--- src/rtl/fetch_queue_pkg.sv ---
// Shared constants and helpers for the fetch front end.
// Holds the reset PC, the NOP encoding and a pointer-width helper.
package fetch_queue_pkg;

  localparam logic [31:0] PC_RESET  = 32'h0000_2000;
  localparam logic [31:0] INSTR_NOP = 32'h0000_0013;

  function automatic int ptr_w(input int n);
    return (n > 1) ? $clog2(n) : 1;
  endfunction

endpackage

--- src/rtl/fetch_fifo.sv ---
// Synchronous FIFO with flush, occupancy count and full/empty flags.
// Ports: clk, i_rst_n, i_flush, i_push/i_wdata, i_pop/o_rdata,
//        o_count, o_full, o_empty.
module fetch_fifo
  import fetch_queue_pkg::*;
#(
  parameter int WIDTH = 32,
  parameter int DEPTH = 4
) (
  input  logic                       clk,
  input  logic                       i_rst_n,
  input  logic                       i_flush,
  input  logic                       i_push,
  input  logic [WIDTH-1:0]           i_wdata,
  input  logic                       i_pop,
  output logic [WIDTH-1:0]           o_rdata,
  output logic [$clog2(DEPTH+1)-1:0] o_count,
  output logic                       o_full,
  output logic                       o_empty
);

  localparam int PW = ptr_w(DEPTH);
  localparam int CW = $clog2(DEPTH + 1);

  logic [WIDTH-1:0] r_mem [DEPTH];
  logic [PW-1:0]    r_wptr;
  logic [PW-1:0]    r_rptr;
  logic [CW-1:0]    r_count;
  logic             w_push;
  logic             w_pop;

  // Pointers wrap explicitly so DEPTH need not be a power of two.
  function automatic logic [PW-1:0] nxt(input logic [PW-1:0] p);
    return (p == PW'(DEPTH - 1)) ? '0 : p + PW'(1);
  endfunction

  assign o_empty = (r_count == '0);
  assign o_full  = (r_count == CW'(DEPTH));
  assign o_count = r_count;
  assign o_rdata = r_mem[r_rptr];

  assign w_pop  = i_pop && !o_empty;
  assign w_push = i_push && (!o_full || w_pop);

  always_ff @(posedge clk) begin
    if (w_push && !i_flush) begin
      r_mem[r_wptr] <= i_wdata;
    end
  end

  always_ff @(posedge clk) begin
    if (!i_rst_n || i_flush) begin
      r_wptr  <= '0;
      r_rptr  <= '0;
      r_count <= '0;
    end else begin
      if (w_push) r_wptr <= nxt(r_wptr);
      if (w_pop)  r_rptr <= nxt(r_rptr);
      unique case ({w_push, w_pop})
        2'b10:   r_count <= r_count + CW'(1);
        2'b01:   r_count <= r_count - CW'(1);
        default: r_count <= r_count;
      endcase
    end
  end

endmodule

--- src/rtl/fetch_queue.sv ---
// Pipelined instruction fetch front end with a decoupling buffer.
// Ports: clk/reset, icache request+response, redirect, out_* to decode, busy.
module fetch_queue
  import fetch_queue_pkg::*;
#(
  parameter int                DEPTH           = 4,
  parameter int                MAX_OUTSTANDING = 2,
  parameter int                ADDR_W          = 32,
  parameter int                INSTR_W         = 32,
  parameter logic [ADDR_W-1:0] RESET_PC        = ADDR_W'(PC_RESET)
) (
  input  logic               clk,
  input  logic               reset,
  output logic [ADDR_W-1:0]  icache_addr,
  output logic               icache_re,
  input  logic               icache_req_ready,
  input  logic               icache_resp_valid,
  input  logic [INSTR_W-1:0] icache_dout,
  input  logic               redirect_valid,
  input  logic [ADDR_W-1:0]  redirect_pc,
  output logic               out_valid,
  input  logic               out_ready,
  output logic [ADDR_W-1:0]  out_pc,
  output logic [INSTR_W-1:0] out_instr,
  output logic               busy
);

  localparam int CW = $clog2(DEPTH + 1);
  localparam int OW = $clog2(MAX_OUTSTANDING + 1);
  localparam int BW = ADDR_W + INSTR_W;

  logic [ADDR_W-1:0] r_fetch_pc;
  logic [OW-1:0]     r_outstanding;
  logic [OW-1:0]     r_drop_cnt;

  logic [OW-1:0]     w_live;
  logic [CW-1:0]     w_count;
  logic [OW-1:0]     w_tag_count;
  logic [ADDR_W-1:0] w_tag_pc;
  logic [BW-1:0]     w_head;
  logic              w_re;
  logic              w_accept;
  logic              w_resp;
  logic              w_drop;
  logic              w_push;
  logic              w_pop;
  logic              w_buf_full;
  logic              w_buf_empty;
  logic              w_tag_full;
  logic              w_tag_empty;

  assign w_live = r_outstanding - r_drop_cnt;

  // Issue only with a buffer slot reserved for every live response.
  assign w_re = reset && !redirect_valid
             && (32'(r_outstanding) < MAX_OUTSTANDING)
             && ((32'(w_count) + 32'(w_live)) < DEPTH);

  assign w_accept = w_re && icache_req_ready;
  assign w_resp   = icache_resp_valid;
  assign w_drop   = redirect_valid || (r_drop_cnt != '0);
  assign w_push   = w_resp && !w_drop;
  assign w_pop    = out_valid && out_ready && !redirect_valid;

  fetch_fifo #(
    .WIDTH (ADDR_W),
    .DEPTH (MAX_OUTSTANDING)
  ) u_tag_q (
    .clk     (clk),
    .i_rst_n (reset),
    .i_flush (1'b0),
    .i_push  (w_accept),
    .i_wdata (r_fetch_pc),
    .i_pop   (w_resp),
    .o_rdata (w_tag_pc),
    .o_count (w_tag_count),
    .o_full  (w_tag_full),
    .o_empty (w_tag_empty)
  );

  fetch_fifo #(
    .WIDTH (BW),
    .DEPTH (DEPTH)
  ) u_buf_q (
    .clk     (clk),
    .i_rst_n (reset),
    .i_flush (redirect_valid),
    .i_push  (w_push),
    .i_wdata ({w_tag_pc, icache_dout}),
    .i_pop   (w_pop),
    .o_rdata (w_head),
    .o_count (w_count),
    .o_full  (w_buf_full),
    .o_empty (w_buf_empty)
  );

  always_ff @(posedge clk) begin
    if (!reset) begin
      r_fetch_pc <= RESET_PC;
    end else if (redirect_valid) begin
      r_fetch_pc <= redirect_pc;
    end else if (w_accept) begin
      r_fetch_pc <= r_fetch_pc + ADDR_W'(4);
    end
  end

  always_ff @(posedge clk) begin
    if (!reset) begin
      r_outstanding <= '0;
    end else begin
      unique case ({w_accept, w_resp})
        2'b10:   r_outstanding <= r_outstanding + OW'(1);
        2'b01:   r_outstanding <= r_outstanding - OW'(1);
        default: r_outstanding <= r_outstanding;
      endcase
    end
  end

  // A response landing in the redirect cycle is itself stale,
  // so only the remainder still in flight is left to drop.
  always_ff @(posedge clk) begin
    if (!reset) begin
      r_drop_cnt <= '0;
    end else if (redirect_valid) begin
      r_drop_cnt <= r_outstanding - OW'(w_resp);
    end else if (w_resp && (r_drop_cnt != '0)) begin
      r_drop_cnt <= r_drop_cnt - OW'(1);
    end
  end

  assign icache_addr = r_fetch_pc;
  assign icache_re   = w_re;
  assign out_valid   = !w_buf_empty;
  assign out_pc      = out_valid ? w_head[BW-1 -: ADDR_W] : '0;
  assign out_instr   = out_valid ? w_head[INSTR_W-1:0] : '0;
  assign busy        = (r_outstanding != '0);

  always_ff @(posedge clk) begin
    if (reset) begin
      assert (!(w_resp && w_tag_empty));
      assert (!(w_push && w_buf_full && !w_pop));
      assert (!(w_accept && w_tag_full && !w_resp));
      assert (32'(w_tag_count) == 32'(r_outstanding));
    end
  end

endmodule

--- config.mk ---
export PLATFORM = asap7
export DESIGN_NAME = fetch_queue
export DESIGN_NICKNAME = d
export VERILOG_FILES = /design/src/rtl/fetch_queue_pkg.sv /design/src/rtl/fetch_fifo.sv /design/src/rtl/fetch_queue.sv
export SDC_FILE = /design/constraint.sdc
export NUM_CORES = 1
export LEC_CHECK = 0
export CAP_MARGIN = 10
export CORE_MARGIN = 2
export CORE_UTILIZATION = 24
export CORNER = TC
export DETAILED_ROUTE_END_ITERATION = 10
export DONT_BUFFER_PORTS = 1
export GPL_TIMING_DRIVEN = 0
export HOLD_SLACK_MARGIN = 5.0
export MAX_ROUTING_LAYER = M5
export SYNTH_ARGS = -nofsm -noshare
export SYNTH_HDL_FRONTEND = slang
export SYNTH_HIERARCHICAL = 1
export SYNTH_MINIMUM_KEEP_SIZE = 0
export SYNTH_SLANG_ARGS = --single-unit
--- constraint.sdc ---
# times in ps, capacitances in fF
create_clock -name clk -period 810 [get_ports clk]
set_input_delay 81 -clock clk [delete_from_list [all_inputs] [get_ports clk]]
set_output_delay 81 -clock clk [all_outputs]
set_load 1 [all_outputs]
Word-level counts from Yosys, hierarchy flattened. Memories as Yosys holds them, arrays and structs flattened. A register that Yosys moved wholly into a read port is not among the register bits. Index checks and enable logic that the tools add are counted. Widths: inputs -> output; s select.

Bits in registers: 47. RAM bits: 320. Bits of input ports: 70. Output and inout port bits: 99. Logic and storage cells: 92. Memories: 2.

Add/sub/neg operators: 15. Order comparisons: 2. Eq/ne operators: 10. Multiplexer cells: 21. Reductions and logical operators: 33.

Memories: u_buf_q.r_mem (words 4, bits a word 64, read ports 1, clocked after memory_dff 1, write ports 1, RTL line fetch_fifo.sv:25) `logic [WIDTH-1:0] r_mem [DEPTH];`; u_tag_q.r_mem (words 2, bits a word 32, read ports 1, clocked after memory_dff 1, write ports 1, RTL line fetch_fifo.sv:25).

Operators by type and width (number): $mux 32 (4); $add 32x3->32 const B (1); $reduce_bool 2->1 (7); $logic_and 1x1->1 (13); $eq 2x2->1 const B (6); $mux 2 (6); $add 2x1->2 const B (4); $mux 1 (8); $pmux 2 s2 (2); $logic_not 1->1 (7); $eq 2x1->1 const B (3); $pmux 3 s2 (1); $sub 2x1->2 const B (3); $add 3x2->4 (1); $logic_or 1x1->1 (4); $lt 4x3->1 const B (1); $add 3x1->3 const B (1); $eq 3x3->1 const B (1); $logic_not 3->1 (1); $sub 3x1->3 const B (1); $add 1x1->1 const B (2); $logic_not 2->1 (1); $lt 2x2->1 const B (1); $sub 2x1->2 (1); $sub 2x2->2 (1).

Depth between registers and ports, before layout. Gate-level depths: netlist of run 1.

Depth after elaboration: 10. Mapped depth: 13. Gate-level depth less buffers: 10.

Modules after synthesis. The synthesis of run 1 kept the hierarchy.

Modules (own cells, without submodules): fetch_fifo (u_buf_q) (instances 1, cells an instance 1483, area each 188.242 µm², sequential area each 77.274 µm²); fetch_fifo (u_tag_q) (instances 1, cells an instance 352, area each 46.000 µm², sequential area each 20.120 µm²); fetch_queue (instances 1, cells an instance 382, area each 42.340 µm², sequential area each 10.498 µm²).

Worst setup path before layout of run 1. Ideal clock, no wire load.

Kind: reg2reg. From: reg u_buf_q.r_count[1], in the netlist u_buf_q/o_count[1]. To: mem u_tag_q.r_mem[2][11], in the netlist u_tag_q/r_mem[1][11]. Library setup time: 5.7 ps. Data arrival time: 433.2 ps. Data required time: 804.3 ps. Path slack: 371.1 ps. Cell stages (with the launch flop): 14. Buffers on the path: 3. Period minus slack after synthesis: 438.9 ps. Cells stage by stage: DFFHQNx1 INVx1 OR2x2 AND4x1 OR3x1 OR3x1 BUFx3 INVx2 BUFx3 INVx2 OR3x2 BUFx2 OR3x1 OA21x2.

Word-level cells in the longest chain between the ends: 7.

RTL lines: start: declaration (RTL line fetch_fifo.sv:28) `logic [CW-1:0] r_count;`; start signal: assignment (RTL line fetch_fifo.sv:60) `2'b10: r_count <= r_count + CW'(1);`; start signal: assignment (RTL line fetch_fifo.sv:61) `2'b01: r_count <= r_count - CW'(1);`; start signal: assignment (RTL line fetch_fifo.sv:62) `default: r_count <= r_count;`; $add 3x2->4 (RTL line fetch_queue.sv:57) `&& ((32'(w_count) + 32'(w_live)) < DEPTH);`; $lt 4x3->1 (RTL line fetch_queue.sv:57); $logic_and 1x1->1 (RTL line fetch_queue.sv:57); $logic_and 1x1->1 (RTL line fetch_queue.sv:59) `assign w_accept = w_re && icache_req_ready;`; via w_accept (RTL line fetch_queue.sv:42) `logic w_accept;`; $logic_and 1x1->1 (RTL line fetch_fifo.sv:43) `assign w_push = i_push && (!o_full || w_pop);`; $mux 1 (RTL line fetch_fifo.sv:46) `if (w_push && !i_flush) begin`; $mux 1 (implied by the code) (RTL line fetch_fifo.sv:47) `r_mem[r_wptr] <= i_wdata;`; end: declaration (RTL line fetch_fifo.sv:25).

The timed path passes the listed nets, and every way through them passes these cells.

Worst setup path after layout of run 1.
From: reg u_buf_q.r_count[0], in the netlist u_buf_q/o_count[0]. To: mem u_tag_q.r_mem[2][9], in the netlist u_tag_q/r_mem[1][9].

Same word-level chain as after synthesis.

==> key figures, run 1 <==
Status
  – Status: finished clean

Logic synthesis
  – Mapped Cells: 2215
  – Warnings, synthesis: 34
  – Post-synthesis instance area: 276 um2
  – Avg Cell Area, Syn: 0.125 um2

Route
  – Initial DRC Count: 392
  – DR pass1 iterations: 4
  – Wire length per cell: 2.93 um
  – Final WL: 7.68 mm
  – Total number of vias: 19500
  – Via density: 7.45
  – Drt drc: 0
  – Final antenna-violating net count: 0

Finish
  – # fillers: 5108
  – Storage element area: 108 um2
  – Post-layout util: 0.262
  – Post-Layout Inst Area: 299 um2
  – Area Overhead vs Synth: 8.12%
  – # nets final: 2365
  – Fraction of layout cells with a size suffix above 1: 0.325
  – Area of the multi-input gates: 136 um2
  – # diodes: 0

Min path
  – Hold depth: 2
  – Hold Path Class: in2reg
  – Hold path startpoint: icache_dout[15]
  – Hold EP: u_buf_q/r_mem[2][15]$_DFFE_PP_

Run
  – Max-cap violation count: 0

Clock tree
  – CTS sink count: 370
  – Worst-path clk slew: 17 ps
  – Setup bufs post-CTS: 0
  – Root buf cell: BUFx8
  – TritonCTS Buffers: 21
  – H-Tree Depth: 1
  – CTS max path bufs: 3
  – CTS tree: done
  – Worst skew pair latency: 94 ps

Die
  – Die width: 37.9 um
  – Core area: 1140 um2
  – # rows: 125
  – Die H: 37.9 um
  – Initial Util: 0.242
  – Ports: 169
  – Die area: 1440 um2

Timing
  – Fmax achieved: 1950 MHz
  – Tmin final: 512 ps
  – Final setup fails: 0
  – Least-Margin Pin Slew: 93.0 ps
  – Period utilization: 0.632
  – Worst rel slew slack: 0.709
  – Max Slew Vio Count: 0
  – Fin. Hold Viols: 0
  – TNS Setup: 0 ps
  – RSZ-0062 raised after global routing: false
  – Worst clock skew: 9.92 ps

Critical path
  – Worst r2r src: u_buf_q/o_count[0]$_SDFFE_PP0P_
  – Type of origin of the critical path: register
  – FF-to-FF End: u_tag_q/r_mem[1][9]$_DFFE_PP_
  – CP arrival: 590 ps
  – CP Max Fanout: 14
  – Flop2flop setup slack: 298 ps
  – CP Capture Type: register
  – CP required: 889 ps
  – Setup crit start: u_buf_q/o_count[0]$_SDFFE_PP0P_
  – CP Class: reg2reg
  – Reg2Reg Depth: 13

Placed design
  – Detailed Place HPWL: 5.72 mm
  – Placed inst area: 286 um2
  – I/O Buffers: 0
  – Placer Congestion: 0.609

Pwr
  – Peak VDD IR: 0.00165 V
  – Design Power: 1420 uW
  – Cell leakage power: 0.291 uW
  – Power per cell area: 4750 nW/um2

Global route
  – GRT busiest layer: M2
  – Vias in the first global route: 17100
  – Global-route wire length before repair: 10.8 mm
  – GR Util M4: 0.0245
  – Routing usage on M3: 0.116
  – Largest net degree at the start of global routing: 25
  – GR Util M2: 0.150
  – GRT Total Usage: 0.0799
  – GRT overflow: 0
how the worst max path moves through the flow:
stage / end / slack (ps) / cells after the start
2_1_floorplan: u_tag_q/r_mem[1][11]$_DFFE_PP_ / 371 / 13
3_3_place_gp: u_tag_q/r_mem[1][20]$_DFFE_PP_ / 304 / 13
3_5_place_dp: u_tag_q/r_mem[1][12]$_DFFE_PP_ / 306 / 13
4_1_cts: u_tag_q/r_mem[1][16]$_DFFE_PP_ / 305 / 13
5_1_grt: u_tag_q/r_mem[1][10]$_DFFE_PP_ / 284 / 13
6_report: u_tag_q/r_mem[1][9]$_DFFE_PP_ / 298 / 13
registers in the layout, summed over array words and instances (netlist names), named ones only:
name / cells
u_tag_q/o_count: 2
u_buf_q/o_count: 3
u_buf_q/r_mem: 256
r_outstanding: 2
u_buf_q/r_wptr: 2
u_tag_q/r_mem: 64
r_drop_cnt: 2
u_tag_q/r_wptr: 1
icache_addr: 32
u_buf_q/r_rptr: 2
u_tag_q/r_rptr: 1
worst max-delay path, cell delays in order (launching register included):
cell and delay, ps:
DFFHQNx1 74, INVx1 35, OR2x2 31, AND4x1 23, OR3x1 41, OR3x1 32
BUFx3 28, INVx2 25, BUFx3 41, INVx2 23, OR3x2 53, NOR2x2 23
BUFx3 32, OA21x2 26
power breakdown:
group	internal (uW)	switching [uW]
Clock	227	195
Sequential	665	44.3
Combinational	160	127
through the flow:
step / hold WS [ps] / setup WS (ps) / instances
after floorplan: 63.8 / 371 / 2216
after global placement: 65.4 / 304 / 2529
after detailed placement: 65.6 / 306 / 2529
after CTS: 6.50 / 305 / 2617
after global routing: 5.16 / 284 / 2622
final: 11.5 / 298 / 2622
cell usage in the layout, fill, tap and decap left out, types with 23 or more instances in the layout:
| cell type | n |
|---|---|
| INVx1 | 282 |
| DFFHQNx1 | 370 |
| AND3x1 | 23 |
| OR3x1 | 50 |
| BUFx2 | 187 |
| OA211x2 | 77 |
| AND4x1 | 134 |
| AOI21x1 | 163 |
| AND2x2 | 92 |
| NAND2x1 | 110 |
| BUFx3 | 30 |
| BUFx6f | 27 |
| AO21x1 | 278 |
| OA21x2 | 89 |
| AO21x2 | 156 |
| NOR2x1 | 83 |
layer usage:
layer  routed length, um  part of all wire  vias up
M4                   801              0.10      110
M5                   173             0.023        0
M1                     -                 -     7647
M7                     0                 0        -
M3                  3420              0.44      959
M2                  3290              0.43    10800
M6                     0                 0        0
area by class of cell:
cell class | instances | area share
multi-input combinational | 1357 | 0.454
tap | 313 | 0.0305
clock buffer | 36 | 0.0297
clock inverter | 1 | 0.00107
tie | 2 | 0.000293
sequential | 370 | 0.361
timing repair buffer | 56 | 0.0137
inverter | 286 | 0.0422
buffer | 201 | 0.0679
repair_timing:
item	CTS	global route
hold endpoints to repair	135	5
hold buffers	51	5
resized for setup	0	0
Power figures use the tool's default switching activity.
==> run 2: changes to the inputs <==
- clock period: 810 -> 511 ps (I/O delays scaled with it)
==> key figures, run 2 (synthesis results as in run 1) <==
Global route
  – GR Util M4: 0.0224 (was 0.0245)
  – GRT Total Usage: 0.0809 (was 0.0799)
  – Vias in the first global route: 17800 (was 17100)
  – Global-route wire length before repair: 11.1 mm (was 10.8 mm)
  – GR Util M2: 0.154 (was 0.150)
  – Largest net degree at the start of global routing: 25 (unchanged)
  – GRT overflow: 0 (unchanged)
  – GRT busiest layer: M2 (unchanged)
  – Routing usage on M3: 0.118 (was 0.116)

Route
  – Final WL: 7.79 mm (was 7.68 mm)
  – Final antenna-violating net count: 0 (unchanged)
  – Total number of vias: 20200 (was 19500)
  – DR pass1 iterations: 4 (unchanged)
  – Drt drc: 0 (unchanged)
  – Via density: 7.31 (was 7.45)
  – Initial DRC Count: 352 (was 392)
  – Wire length per cell: 2.82 um (was 2.93 um)

Clock tree
  – CTS max path bufs: 3 (unchanged)
  – CTS sink count: 370 (unchanged)
  – Setup bufs post-CTS: 0 (unchanged)
  – Root buf cell: BUFx8 (unchanged)
  – TritonCTS Buffers: 21 (unchanged)
  – Worst skew pair latency: 94 ps (about the same)
  – Worst-path clk slew: 21 ps (was 17 ps)
  – CTS tree: done (unchanged)
  – H-Tree Depth: 1 (unchanged)

Min path
  – Hold Path Class: in2reg (unchanged)

Finish
  – Top reg by flops: u_buf_q/r_mem (unchanged)
  – Most common cell after layout, fill and taps aside: DFFHQNx1 (unchanged)
  – # fillers: 5174 (was 5108)
  – Storage element area: 108 um2 (about the same)
  – Max FFs per register: 256 (unchanged)
  – # diodes: 0 (unchanged)
  – Fraction of layout cells with a size suffix above 1: 0.365 (was 0.325)
  – Post-Layout Inst Area: 309 um2 (was 299 um2)
  – Area Overhead vs Synth: 11.9% (was 8.12%)
  – Area of the multi-input gates: 136 um2 (unchanged)
  – # nets final: 2509 (was 2365)
  – Most frequent cells in the layout: 369 x DFFHQNx1, 331 x BUFx2, 281 x INVx1, 278 x AO21x1, 163 x AOI21x1 (was 370 x DFFHQNx1, 282 x INVx1, 278 x AO21x1, 187 x BUFx2, 163 x AOI21x1)

Die
  – Die H: 37.9 um (unchanged)
  – Die width: 37.9 um (unchanged)
  – # rows: 125 (unchanged)
  – Die area: 1440 um2 (unchanged)
  – Core area: 1140 um2 (unchanged)
  – Ports: 169 (unchanged)
  – Initial Util: 0.242 (unchanged)

Critical path
  – Slowest CP cell: DFFHQNx2 (was DFFHQNx1)
  – CP Capture Type: register (unchanged)
  – CP required: 590 ps (was 889 ps)
  – CP Class: reg2reg (unchanged)
  – Critical path's largest stage delay: 70 ps (was 74 ps)
  – CP Max Fanout: 14 (unchanged)
  – Type of origin of the critical path: register (unchanged)
  – Critical path cell sequence: INVx1, OR2x2, AND4x1, OR3x1, OR3x1, BUFx3, INVx2, BUFx4f, INVx2, OR3x2, NOR2x2, BUFx3, OA21x2 (was INVx1, OR2x2, AND4x1, OR3x1, OR3x1, BUFx3, INVx2, BUFx3, INVx2, OR3x2, NOR2x2, BUFx3, OA21x2)
  – CP arrival: 576 ps (was 590 ps)

Placed design
  – Placer Congestion: 0.609 (unchanged)
  – I/O Buffers: 0 (unchanged)
  – Placed inst area: 286 um2 (unchanged)
  – Pre-CTS setup slack: 7.28 ps (was 306 ps)
  – Detailed Place HPWL: 5.72 mm (unchanged)

Timing
  – Hold_ws: 6.82 ps (was 11.5 ps)
  – Worst rel slew slack: 0.702 (was 0.709)
  – Fmax achieved: 2010 MHz (was 1950 MHz)
  – Worst setup slack after layout: 13.5 ps (was 298 ps)
  – Least-Margin Pin Slew: 95.3 ps (was 93.0 ps)
  – Fin. Hold Viols: 0 (unchanged)
  – Max Slew Vio Count: 0 (unchanged)
  – Tmin final: 498 ps (was 512 ps)
  – TNS Setup: 0 ps (unchanged)
  – Worst clock skew: 9.80 ps (was 9.92 ps)
  – Final setup fails: 0 (unchanged)
  – RSZ-0062 raised after global routing: false (unchanged)
  – Period utilization: 0.974 (was 0.632)

Pwr
  – Int Power: 1680 uW (was 1050 uW)
  – Cell leakage power: 0.303 uW (was 0.291 uW)
  – Peak VDD IR: 0.00262 V (was 0.00165 V)
  – Flop pwr share: 0.495 (was 0.500)
  – Design Power: 2270 uW (was 1420 uW)
  – Switching Fraction: 0.259 (was 0.258)
  – Clock power share: 0.295 (was 0.297)
  – Power per cell area: 7350 nW/um2 (was 4750 nW/um2)
  – Net switching power: 588 uW (was 366 uW)
  – Combinational Power Share: 0.211 (was 0.202)

Run
  – Max-cap violation count: 0 (unchanged)

Status
  – Status: finished clean (unchanged)
==> run 2: power groups by stage <==
stage               clock network (uW)  registers, uW  logic [uW]
detailed placement                   0           1160         443
floorplan                            0           1150         394
finish                             669           1120         479
global route                       699           1130         505
CTS                                675           1130         480
global placement                     0           1160         441
==> run 2: path summary, 6_finish.rpt <==
path                                        start                         endpoint  slack (ps)  cells after the start
setup / recovery  u_buf_q/o_count[0]$_SDFFE_PP0P_    u_tag_q/r_mem[1][9]$_DFFE_PP_          13                     13
hold / removal                     redirect_valid  u_buf_q/o_count[2]$_SDFFE_PP0P_           7                      3
setup reg to reg  u_buf_q/o_count[0]$_SDFFE_PP0P_    u_tag_q/r_mem[1][9]$_DFFE_PP_          13                     13
hold reg to reg    u_buf_q/r_mem[0][32]$_DFFE_PP_   u_buf_q/r_mem[0][32]$_DFFE_PP_          66                      2
==> run 2: timing repair <==
item | 4_1_cts | 5_1_grt
endpoints found under the hold margin | 176 | 3
resized for setup | 0 | 3
setup endpoints to repair | 0 | 30
hold buffers | 197 | 3
==> run 2: per-stage QoR <==
stage / util / cells
after floorplan: - / 2216
after global placement: 0.250 / 2529
after detailed placement: 0.250 / 2529
final: 0.271 / 2766
after CTS: 0.271 / 2763
after global routing: 0.271 / 2766
==> run 2: cell type report <==
| cell class | instances | area share |
|---|---|---|
| buffer | 201 | 0.0656 |
| clock buffer | 36 | 0.0287 |
| clock inverter | 1 | 0.00104 |
| inverter | 286 | 0.0408 |
| multi-input combinational | 1357 | 0.438 |
| sequential | 370 | 0.349 |
| tap | 313 | 0.0295 |
| tie | 2 | 0.000283 |
| timing repair buffer | 200 | 0.0471 |
==> run 2: layer usage <==
| layer | up-vias | wire length (um) |
|---|---|---|
| M1 | 7935 | - |
| M2 | 11200 | 3340 |
| M3 | 1010 | 3470 |
| M4 | 106 | 809 |
| M5 | 0 | 170 |
| M6 | 0 | 0 |
| M7 | - | 0 |
==> run 2: worst max-delay path, delay by kind of cell (launching register included) <==
kind	cells	cell delay (ps)
buffers and inverters	6	173
AOI/OAI and AO/OA	1	26
and+or+nand+nor	6	202
DFF	1	70
==> run 3: changes to the inputs <==
- clock period: 511 -> 502 ps (I/O delays scaled with it)
==> key figures, run 3 (synthesis results as in run 1) <==
Status
  – Status: finished clean (unchanged)

Run
  – Max-cap violation count: 0 (unchanged)

Finish
  – Most frequent cells in the layout: 370 x DFFHQNx1, 333 x BUFx2, 281 x INVx1, 278 x AO21x1, 163 x AOI21x1 (was 369 x DFFHQNx1, 331 x BUFx2, 281 x INVx1, 278 x AO21x1, 163 x AOI21x1)
  – Fraction of layout cells with a size suffix above 1: 0.366 (was 0.365)
  – Area Overhead vs Synth: 12.0% (was 11.9%)
  – Post-Layout Inst Area: 310 um2 (was 309 um2)
  – Top reg by flops: u_buf_q/r_mem (unchanged)
  – # diodes: 0 (unchanged)
  – # fillers: 5184 (was 5174)
  – Max FFs per register: 256 (unchanged)
  – # nets final: 2513 (was 2509)
  – Most common cell after layout, fill and taps aside: DFFHQNx1 (unchanged)

Placed design
  – I/O Buffers: 0 (unchanged)
  – Placed inst area: 286 um2 (unchanged)
  – Pre-CTS setup slack: -1.72 ps (was 7.28 ps)
  – Detailed Place HPWL: 5.72 mm (unchanged)
  – Placer Congestion: 0.609 (unchanged)

Die
  – # rows: 125 (unchanged)
  – Core area: 1140 um2 (unchanged)
  – Die H: 37.9 um (unchanged)
  – Die area: 1440 um2 (unchanged)
  – Die width: 37.9 um (unchanged)
  – Initial Util: 0.242 (unchanged)
  – Ports: 169 (unchanged)

Route
  – Initial DRC Count: 374 (was 352)
  – Wire length per cell: 2.81 um (was 2.82 um)
  – Via density: 7.28 (was 7.31)
  – Total number of vias: 20200 (about the same)
  – Final antenna-violating net count: 0 (unchanged)
  – Final WL: 7.79 mm (about the same)
  – DR pass1 iterations: 4 (unchanged)
  – Drt drc: 0 (unchanged)

Global route
  – Global-route wire length before repair: 11.1 mm (about the same)
  – Largest net degree at the start of global routing: 25 (unchanged)
  – GRT Total Usage: 0.0810 (was 0.0809)
  – Vias in the first global route: 17800 (about the same)
  – GRT overflow: 0 (unchanged)

Timing
  – Tmin final: 490 ps (was 498 ps)
  – Worst setup slack after layout: 11.8 ps (was 13.5 ps)
  – TNS Setup: 0 ps (unchanged)
  – Fin. Hold Viols: 0 (unchanged)
  – Least-Margin Pin Slew: 92.2 ps (was 95.3 ps)
  – Max Slew Vio Count: 0 (unchanged)
  – Worst clock skew: 9.74 ps (was 9.80 ps)
  – Worst rel slew slack: 0.712 (was 0.702)
  – Fmax achieved: 2040 MHz (was 2010 MHz)
  – Hold_ws: 5.31 ps (was 6.82 ps)
  – Final setup fails: 0 (unchanged)
  – RSZ-0062 raised after global routing: false (unchanged)
  – Period utilization: 0.976 (was 0.974)

Clock tree
  – CTS max path bufs: 3 (unchanged)
  – H-Tree Depth: 1 (unchanged)
  – CTS sink count: 370 (unchanged)
  – Worst-path clk slew: 22 ps (was 21 ps)
  – CTS tree: done (unchanged)
  – Worst skew pair latency: 94 ps (about the same)
  – Root buf cell: BUFx8 (unchanged)
  – TritonCTS Buffers: 21 (unchanged)

Critical path
  – CP arrival: 569 ps (was 576 ps)
  – CP Max Fanout: 14 (unchanged)
  – Type of origin of the critical path: register (unchanged)
  – CP Class: reg2reg (unchanged)
  – CP Capture Type: register (unchanged)
  – CP required: 581 ps (was 590 ps)

Pwr
  – Cell leakage power: 0.304 uW (was 0.303 uW)
  – Peak VDD IR: 0.00267 V (was 0.00262 V)
  – Power per cell area: 7470 nW/um2 (was 7350 nW/um2)

Min path
  – Hold Path Class: in2reg (unchanged)
## run 3: through the flow
step	utilization	cells	total power, uW
CTS	0.271	2766	2320
finish	0.271	2770	2310
floorplan	-	2216	1570
detailed placement	0.250	2529	1630
global route	0.271	2770	2380
global placement	0.250	2529	1630
## run 3: worst paths after layout
| path | start | end | slack, ps | depth (start not counted) |
|---|---|---|---|---|
| max | u_buf_q/o_count[1]$_SDFFE_PP0P_ | u_tag_q/r_mem[1][7]$_DFFE_PP_ | 12 | 13 |
| min | redirect_valid | u_buf_q/o_count[2]$_SDFFE_PP0P_ | 5 | 3 |
| max reg2reg | u_buf_q/o_count[1]$_SDFFE_PP0P_ | u_tag_q/r_mem[1][7]$_DFFE_PP_ | 12 | 13 |
| min reg2reg | u_buf_q/r_mem[0][32]$_DFFE_PP_ | u_buf_q/r_mem[0][32]$_DFFE_PP_ | 66 | 2 |
## run 3: report_power, final
part           leakage (uW)  switching (uW)  internal [uW]
clock network        0.0137             314            366
registers            0.0821            71.5           1070
logic                 0.208             212            275
total                 0.304             598           1720
## run 3: repair_timing
item	CTS	global route
endpoints found under the setup margin	29	30
pin swaps	0	0
resized for setup	1	1
hold buffers	199	3
setup buffers	1	1
endpoints found under the hold margin	177	3
## run 3: layout make-up
class | count | area [um2] | share of cell area
Buffer | 201 | 20.3 | 0.0656
Clock buffer | 36 | 8.86 | 0.0286
Clock inverter | 1 | 0.321 | 0.00104
Inverter | 286 | 12.6 | 0.0407
Multi-Input combinational cell | 1357 | 136 | 0.438
Sequential cell | 370 | 108 | 0.348
Tap cell | 313 | 9.13 | 0.0295
Tie cell | 2 | 0.0875 | 0.000282
Timing Repair Buffer | 204 | 14.9 | 0.0481
## run 3: worst max-delay path: stages, from the launching register on
cell and delay, ps:
DFFHQNx1 70, INVx2 26, OR2x2 29, AND4x1 23, OR3x1 41, OR3x1 33, BUFx3 28, INVx2 26
BUFx4f 37, INVx2 21, OR3x2 52, NOR2x2 23, BUFx3 32, OA21x2 26
## run 3: metal layers
layer / part of all wire / routed length, um / global-route usage
M3: 0.44 / 3460 / 0.118
M4: 0.10 / 816 / 0.0224
M6: 0 / 0 / -
M5: 0.022 / 173 / 0.00882
M2: 0.43 / 3340 / 0.154
M7: 0 / 0 / -
